===== config.mk =====
export PLATFORM = asap7
export DESIGN_NAME = branch_predictor
export DESIGN_NICKNAME = d
export VERILOG_FILES = /design/src/rtl/branch_predictor_pkg.sv /design/src/rtl/bp_sat_counter.sv /design/src/rtl/branch_predictor.sv
export SDC_FILE = /design/constraint.sdc
export NUM_CORES = 2
export LEC_CHECK = 0
export ABC_AREA = 0
export ABC_CLOCK_PERIOD_IN_PS = 773
export BUFFER_PORTS_ARGS = -buffer_cell BUFx4_ASAP7_75t_R
export CAP_MARGIN = 40
export CORE_ASPECT_RATIO = 0.8
export CORE_MARGIN = 1.2
export CORE_UTILIZATION = 25
export CORNER = BC
export DETAILED_ROUTE_END_ITERATION = 6
export GPL_ROUTABILITY_DRIVEN = 1
export PLACE_DENSITY = 0.46
export SKIP_CTS_REPAIR_TIMING = 1
export SLEW_MARGIN = 40
export SYNTH_ARGS = -nofsm -noshare
export SYNTH_HDL_FRONTEND = slang
export SYNTH_HIERARCHICAL = 1
export SYNTH_MINIMUM_KEEP_SIZE = 0
export SYNTH_SLANG_ARGS = --single-unit

===== constraint.sdc =====
# times in ps, capacitances in fF
create_clock -name clk -period 773 [get_ports clk]
set_input_delay 77.3 -clock clk [delete_from_list [all_inputs] [get_ports clk]]
set_output_delay 77.3 -clock clk [all_outputs]
set_load 2 [all_outputs]

===== src/rtl/branch_predictor_pkg.sv =====
// Shared definitions for the branch predictor: counter encodings, the reset
// counter value and the PC-to-index/tag helpers.
package branch_predictor_pkg;

  localparam int XLEN = 32;

  typedef enum logic [1:0] {
    SNT = 2'b00,
    WNT = 2'b01,
    WT  = 2'b10,
    ST  = 2'b11
  } ctr_t;

  localparam logic [1:0] CTR_RESET = WNT;

  // Word-aligned index; callers truncate to their own index width.
  function automatic logic [XLEN-1:0] idx_of(input logic [XLEN-1:0] pc, input int idx_bits);
    return (pc >> 2) & ((XLEN'(1) << idx_bits) - XLEN'(1));
  endfunction

  function automatic logic [XLEN-1:0] tag_of(input logic [XLEN-1:0] pc, input int idx_bits);
    return pc >> (idx_bits + 2);
  endfunction

endpackage


===== src/rtl/bp_sat_counter.sv =====
// Next-state logic of a 2-bit saturating direction counter.
module bp_sat_counter
  import branch_predictor_pkg::*;
(
  input  logic [1:0] ctr,
  input  logic       inc,
  input  logic       dec,
  input  logic       force_strong,
  output logic [1:0] nxt
);

  // Saturating step; force_strong wins over inc/dec.
  always_comb begin
    nxt = ctr;
    if (force_strong) begin
      nxt = ST;
    end else if (inc) begin
      nxt = (ctr == ST) ? ST : ctr + 2'b01;
    end else if (dec) begin
      nxt = (ctr == SNT) ? SNT : ctr - 2'b01;
    end else begin
      nxt = ctr;
    end
  end

endmodule


===== src/rtl/branch_predictor.sv =====
// Direct-mapped BTB with 2-bit BHT: same-cycle fetch prediction, execute-stage
// training, misprediction detection and saturating statistics.
module branch_predictor #(
  parameter int IDX_BITS = 4,
  parameter int XLEN     = 32,
  parameter int CNT_W    = 32
) (
  input  logic             clk,
  input  logic             rst,
  input  logic [XLEN-1:0]  PCF,
  output logic             PredTakenF,
  output logic [XLEN-1:0]  PredTargetF,
  input  logic             UpdateE,
  input  logic             JumpE,
  input  logic             TakenE,
  input  logic [XLEN-1:0]  PCE,
  input  logic [XLEN-1:0]  PCPlus4E,
  input  logic [XLEN-1:0]  PCTargetE,
  input  logic             PredTakenE,
  input  logic [XLEN-1:0]  PredTargetE,
  output logic             MispredictE,
  output logic [XLEN-1:0]  PCRedirectE,
  output logic [CNT_W-1:0] BranchCount,
  output logic [CNT_W-1:0] MissCount
);
  import branch_predictor_pkg::*;

  localparam int DEPTH = 2 ** IDX_BITS;
  localparam int TAG_W = XLEN - IDX_BITS - 2;

  logic              valid_r  [DEPTH];
  logic [TAG_W-1:0]  tag_r    [DEPTH];
  logic [XLEN-1:0]   target_r [DEPTH];
  logic [1:0]        ctr_r    [DEPTH];
  logic [CNT_W-1:0]  branch_count_r;
  logic [CNT_W-1:0]  miss_count_r;

  logic [IDX_BITS-1:0] f_idx_s;
  logic [TAG_W-1:0]    f_tag_s;
  logic                f_hit_s;
  logic [IDX_BITS-1:0] e_idx_s;
  logic [TAG_W-1:0]    e_tag_s;
  logic                e_hit_s;
  logic [1:0]          e_ctr_base_s;
  logic [1:0]          e_ctr_nxt_s;
  logic                mispredict_s;

  assign f_idx_s = IDX_BITS'(idx_of(PCF, IDX_BITS));
  assign f_tag_s = TAG_W'(tag_of(PCF, IDX_BITS));
  assign e_idx_s = IDX_BITS'(idx_of(PCE, IDX_BITS));
  assign e_tag_s = TAG_W'(tag_of(PCE, IDX_BITS));

  // Fetch lookup reads the table registers only, so same-index updates show next cycle.
  always_comb begin
    f_hit_s    = valid_r[f_idx_s] && (tag_r[f_idx_s] == f_tag_s);
    PredTakenF = f_hit_s && ctr_r[f_idx_s][1];
    if (PredTakenF) begin
      PredTargetF = target_r[f_idx_s];
    end else begin
      PredTargetF = PCF + XLEN'(4);
    end
  end

  // Resolution check against what fetch predicted.
  always_comb begin
    mispredict_s = UpdateE &&
                   ((TakenE != PredTakenE) ||
                    (TakenE && PredTakenE && (PredTargetE != PCTargetE)));
    if (TakenE) begin
      PCRedirectE = PCTargetE;
    end else begin
      PCRedirectE = PCPlus4E;
    end
  end

  assign MispredictE = mispredict_s;

  // A replaced or empty entry trains as if from WNT, so a taken allocation lands on WT.
  assign e_hit_s      = valid_r[e_idx_s] && (tag_r[e_idx_s] == e_tag_s);
  assign e_ctr_base_s = e_hit_s ? ctr_r[e_idx_s] : CTR_RESET;

  bp_sat_counter u_sat_counter (
    .ctr          (e_ctr_base_s),
    .inc          (TakenE & ~JumpE),
    .dec          (~TakenE),
    .force_strong (TakenE & JumpE),
    .nxt          (e_ctr_nxt_s)
  );

  // Table training from the execute stage.
  always_ff @(posedge clk or negedge rst) begin
    if (!rst) begin
      for (int i = 0; i < DEPTH; i++) begin
        valid_r[i]  <= 1'b0;
        tag_r[i]    <= '0;
        target_r[i] <= '0;
        ctr_r[i]    <= CTR_RESET;
      end
    end else if (UpdateE) begin
      if (TakenE) begin
        valid_r[e_idx_s]  <= 1'b1;
        tag_r[e_idx_s]    <= e_tag_s;
        target_r[e_idx_s] <= PCTargetE;
        ctr_r[e_idx_s]    <= e_ctr_nxt_s;
      end else if (e_hit_s) begin
        ctr_r[e_idx_s]    <= e_ctr_nxt_s;
      end
    end
  end

  // Statistics counters hold at all-ones instead of wrapping.
  always_ff @(posedge clk or negedge rst) begin
    if (!rst) begin
      branch_count_r <= '0;
      miss_count_r   <= '0;
    end else begin
      if (UpdateE && (branch_count_r != {CNT_W{1'b1}})) begin
        branch_count_r <= branch_count_r + CNT_W'(1);
      end
      if (mispredict_s && (miss_count_r != {CNT_W{1'b1}})) begin
        miss_count_r <= miss_count_r + CNT_W'(1);
      end
    end
  end

  assign BranchCount = branch_count_r;
  assign MissCount   = miss_count_r;

endmodule


==> run metrics <==
Num CTS Buffers 55; top cells by count, synth AO21x1 (1,094), DFFASRHQNx1 (1,040), NAND2x1 (740); Seq/Total Area, Yosys 43.19%; largest net degree at the start of global routing around 120; Mapped Avg Cell Area roughly 0.13 um^2; grt ovf 0; CP Launch Type input pin; fmax about 1400 MHz; synth unique cells 39; register bit count reported by yosys 1,040; Post-Syn Area around 910 um^2; crit path DAT approximately 640 ps; Critical Path Fanout Max roughly 60; global-route wire length before repair about 43 mm; synth top area cells DFFASRHQNx1 (43%), AO21x1 (10%), OA211x2 (8.0%); Hold Vio Cnt, Final 0; Logic pwr share 28.6%; Clock power frac 29.7%; gpl congestion 0.5717; final WL about 31 mm; P_leak ~0.55 uW; Syn Inst Count roughly 6,800; Pwr Density roughly 6200 nW/um^2; ANT cells 0; via/cell ratio between 8 and 9; Starting Density about a quarter; kind of end point of the critical path output port; max_slew headroom a little over a third; Synth warnings 33; slowest CP cell INVx2; vias in the first global route 59,060; clk sinks approximately 1,000; skew final roughly 12 ps; final slew viol count 0; share of layout cells above drive strength 1 between 20% and 30%; Die Width 69.96 um; Area Growth Syn to Fin 11.50%; Required @ worst endpoint 696 ps; antenna-violating nets left 0; Iteration-0 DRC Markers roughly 1,700; peak supply drop roughly 3200 uV; Buffers & Inverters on Critical Path 5; die area approximately 4000 um^2; # IOs 296; I/O Buffers 293; HPWL Detailed 19.59 mm; clock latency at the later pin of the worst-skew pair about 84 ps; multi-input logic area 445.7 um^2; Reg power frac a little over two fifths; Synth async-reset ratio 100.0%; Period minus WS final between 700 and 800 ps; Die Ht between 50 and 60 um; CTS H-tree lvls 2; cell taking the most area after synthesis DFFASRHQNx1; CP Class input pin to output port; drc violations 0; slowest stage delay, CP 85 ps; RSZ-0062 raised after global routing no; share of the synthesized area in the top cell type ~43%; Clock Tree Root BUFx16f; Internal between 4000 and 5000 uW; Std-Cell Rows about 200; Hold Path Class input pin to async pin; endpoints failing setup 0; DR vias between 70,000 and 80,000; status finished, final reports clean; max_cap viols 0; Tcrit/Tclk final just over 90%; Psw about 2000 uW; total power ~6300 uW; crit-path cells BUFx12 -> BUFx16f -> INVx2 -> OA211x2 -> OR3x1 -> OA211x2 -> OA21x2 -> OR4x1 -> OR4x1 -> OR5x2 -> BUFx6f -> NAND2x1 -> OA21x2 -> BUFx4; Final TNS setup 0 ps; first-pass iteration count of the detailed router 6; Tightest Pin Transition slightly above 200 ps; # fillers roughly 16,000; most common cell in the synthesized netlist AO21x1; Max Root-Sink Buffers 3; Synth Flop Type DFFASRHQNx1; GRT Resource Usage Total 9.050%; WL/cell 3.692 um; Clk pin slew, worst setup/hold paths 16 ps; Crit path max-delay family buffers and inverters; core area 3627 um^2; sw frac 31.07%; CTS tree built; Register Area roughly 400 um^2; Layout Nets roughly 8,000
[metal layers]
metal | part of all wire, % | wire (um) | up-vias | global-route usage, %
M3 | 46 | 14320 | 4596 | 17.48
M5 | 2.5 | 777 | 4 | 1.509
M2 | 42 | 12990 | 42270 | 23.07
M4 | 9.7 | 3026 | 447 | 2.203
M1 | - | - | 23660 | -
M7 | 0 | 0 | - | 0
M6 | 0.035 | 11 | 0 | 0
[cell usage in the layout (no fill, tap or decap), drive strengths merged, types with 9 or more instances in the layout]
| master | instances |
|---|---|
| BUF | 562 |
| NOR2 | 567 |
| INV | 617 |
| AOI21 | 28 |
| XOR2 | 40 |
| AND3 | 100 |
| OA21 | 184 |
| TIEHI | 1040 |
| OR2 | 62 |
| XNOR2 | 88 |
| OA211 | 623 |
| AO211 | 32 |
| OR3 | 271 |
| NOR3 | 15 |
| NAND3 | 9 |
| DFFASRHQN | 1040 |
| OR4 | 54 |
| AND4 | 9 |
| OA33 | 10 |
| OR5 | 21 |
| AND5 | 9 |
| AND2 | 495 |
| NAND2 | 740 |
| AO21 | 1094 |
| OAI21 | 68 |
| AOI211 | 10 |
| AO33 | 12 |
[worst reg2reg max path: cells and delay by family, from the launching register on]
family          cells  stage delay, ps
compound gates      6             174
flops               1              51
simple gates        6             214
[layout make-up]
type                       instances  share of cell area (%)
sequential                      1040                   38.74
multi-input combinational       4569                   43.79
clock buffer                      83                   2.791
clock inverter                    15                  0.1733
tie                             1040                   4.470
timing repair buffer             479                   5.710
inverter                         604                   2.609
tap                              599                   1.716
[sequential cells by signal, summed over array words and instances (netlist names)]
name         count
BranchCount     32
MissCount       32
ctr_r           32
tag_r          416
target_r       512
valid_r         16
[path summary, 6_finish.rpt]
path / from / end / slack, ps / cells past startpoint
setup / recovery: PCF[2] / PredTargetF[4] / 53 / 14
hold / removal: rst / target_r[492]$_DFFE_PN0P_ / 17 / 3
setup reg to reg: tag_r[14]$_DFFE_PN0P_ / ctr_r[29]$_DFFE_PN0P_ / 324 / 12
hold reg to reg: valid_r[7]$_DFFE_PN0P_ / valid_r[7]$_DFFE_PN0P_ / 38 / 1
max in group asynchronous: rst / target_r[252]$_DFFE_PN0P_ / 534 / 7
min in group clk: PCE[31] / tag_r[181]$_DFFE_PN0P_ / 24 / 2
[power by group through the flow]
stage          Combinational [uW]  Sequential, uW  Clock [uW]
2_1_floorplan                1490            2650           0
3_5_place_dp                 1780            2680           0
3_3_place_gp                 1770            2680           0
4_1_cts                      1790            2640        1900
5_1_grt                      1890            2660        1960
6_report                     1810            2640        1880
[stage by stage]
step / area [um^2] / util, % / worst slack, ps / hold WS, ps / instances
finish: 1018 / 28.06 / 53.37 / 16.61 / 8429
CTS: 1012 / 27.89 / 96.01 / -25.77 / 8406
global route: 1018 / 28.06 / 68.57 / 9.392 / 8429
floorplan: 958.2 / - / 291.5 / 36.03 / 7885
global placement: 974.2 / 26.86 / 96.76 / 37.74 / 8282
detailed placement: 981.4 / 27.06 / 114.1 / 37.65 / 8308
[cells by family (layout without fill, tap and decap cells)]
family	Yosys count	after routing	share of synthesized area, %
simple gates	2352	2352	22.95
buf+inv	1236	1181	8.078
compound gates	2089	2089	23.53
other cells	1	1040	0.004792
xor+xnor	128	128	2.249
flops	1040	1040	43.19
Power figures use the tool's default switching activity.
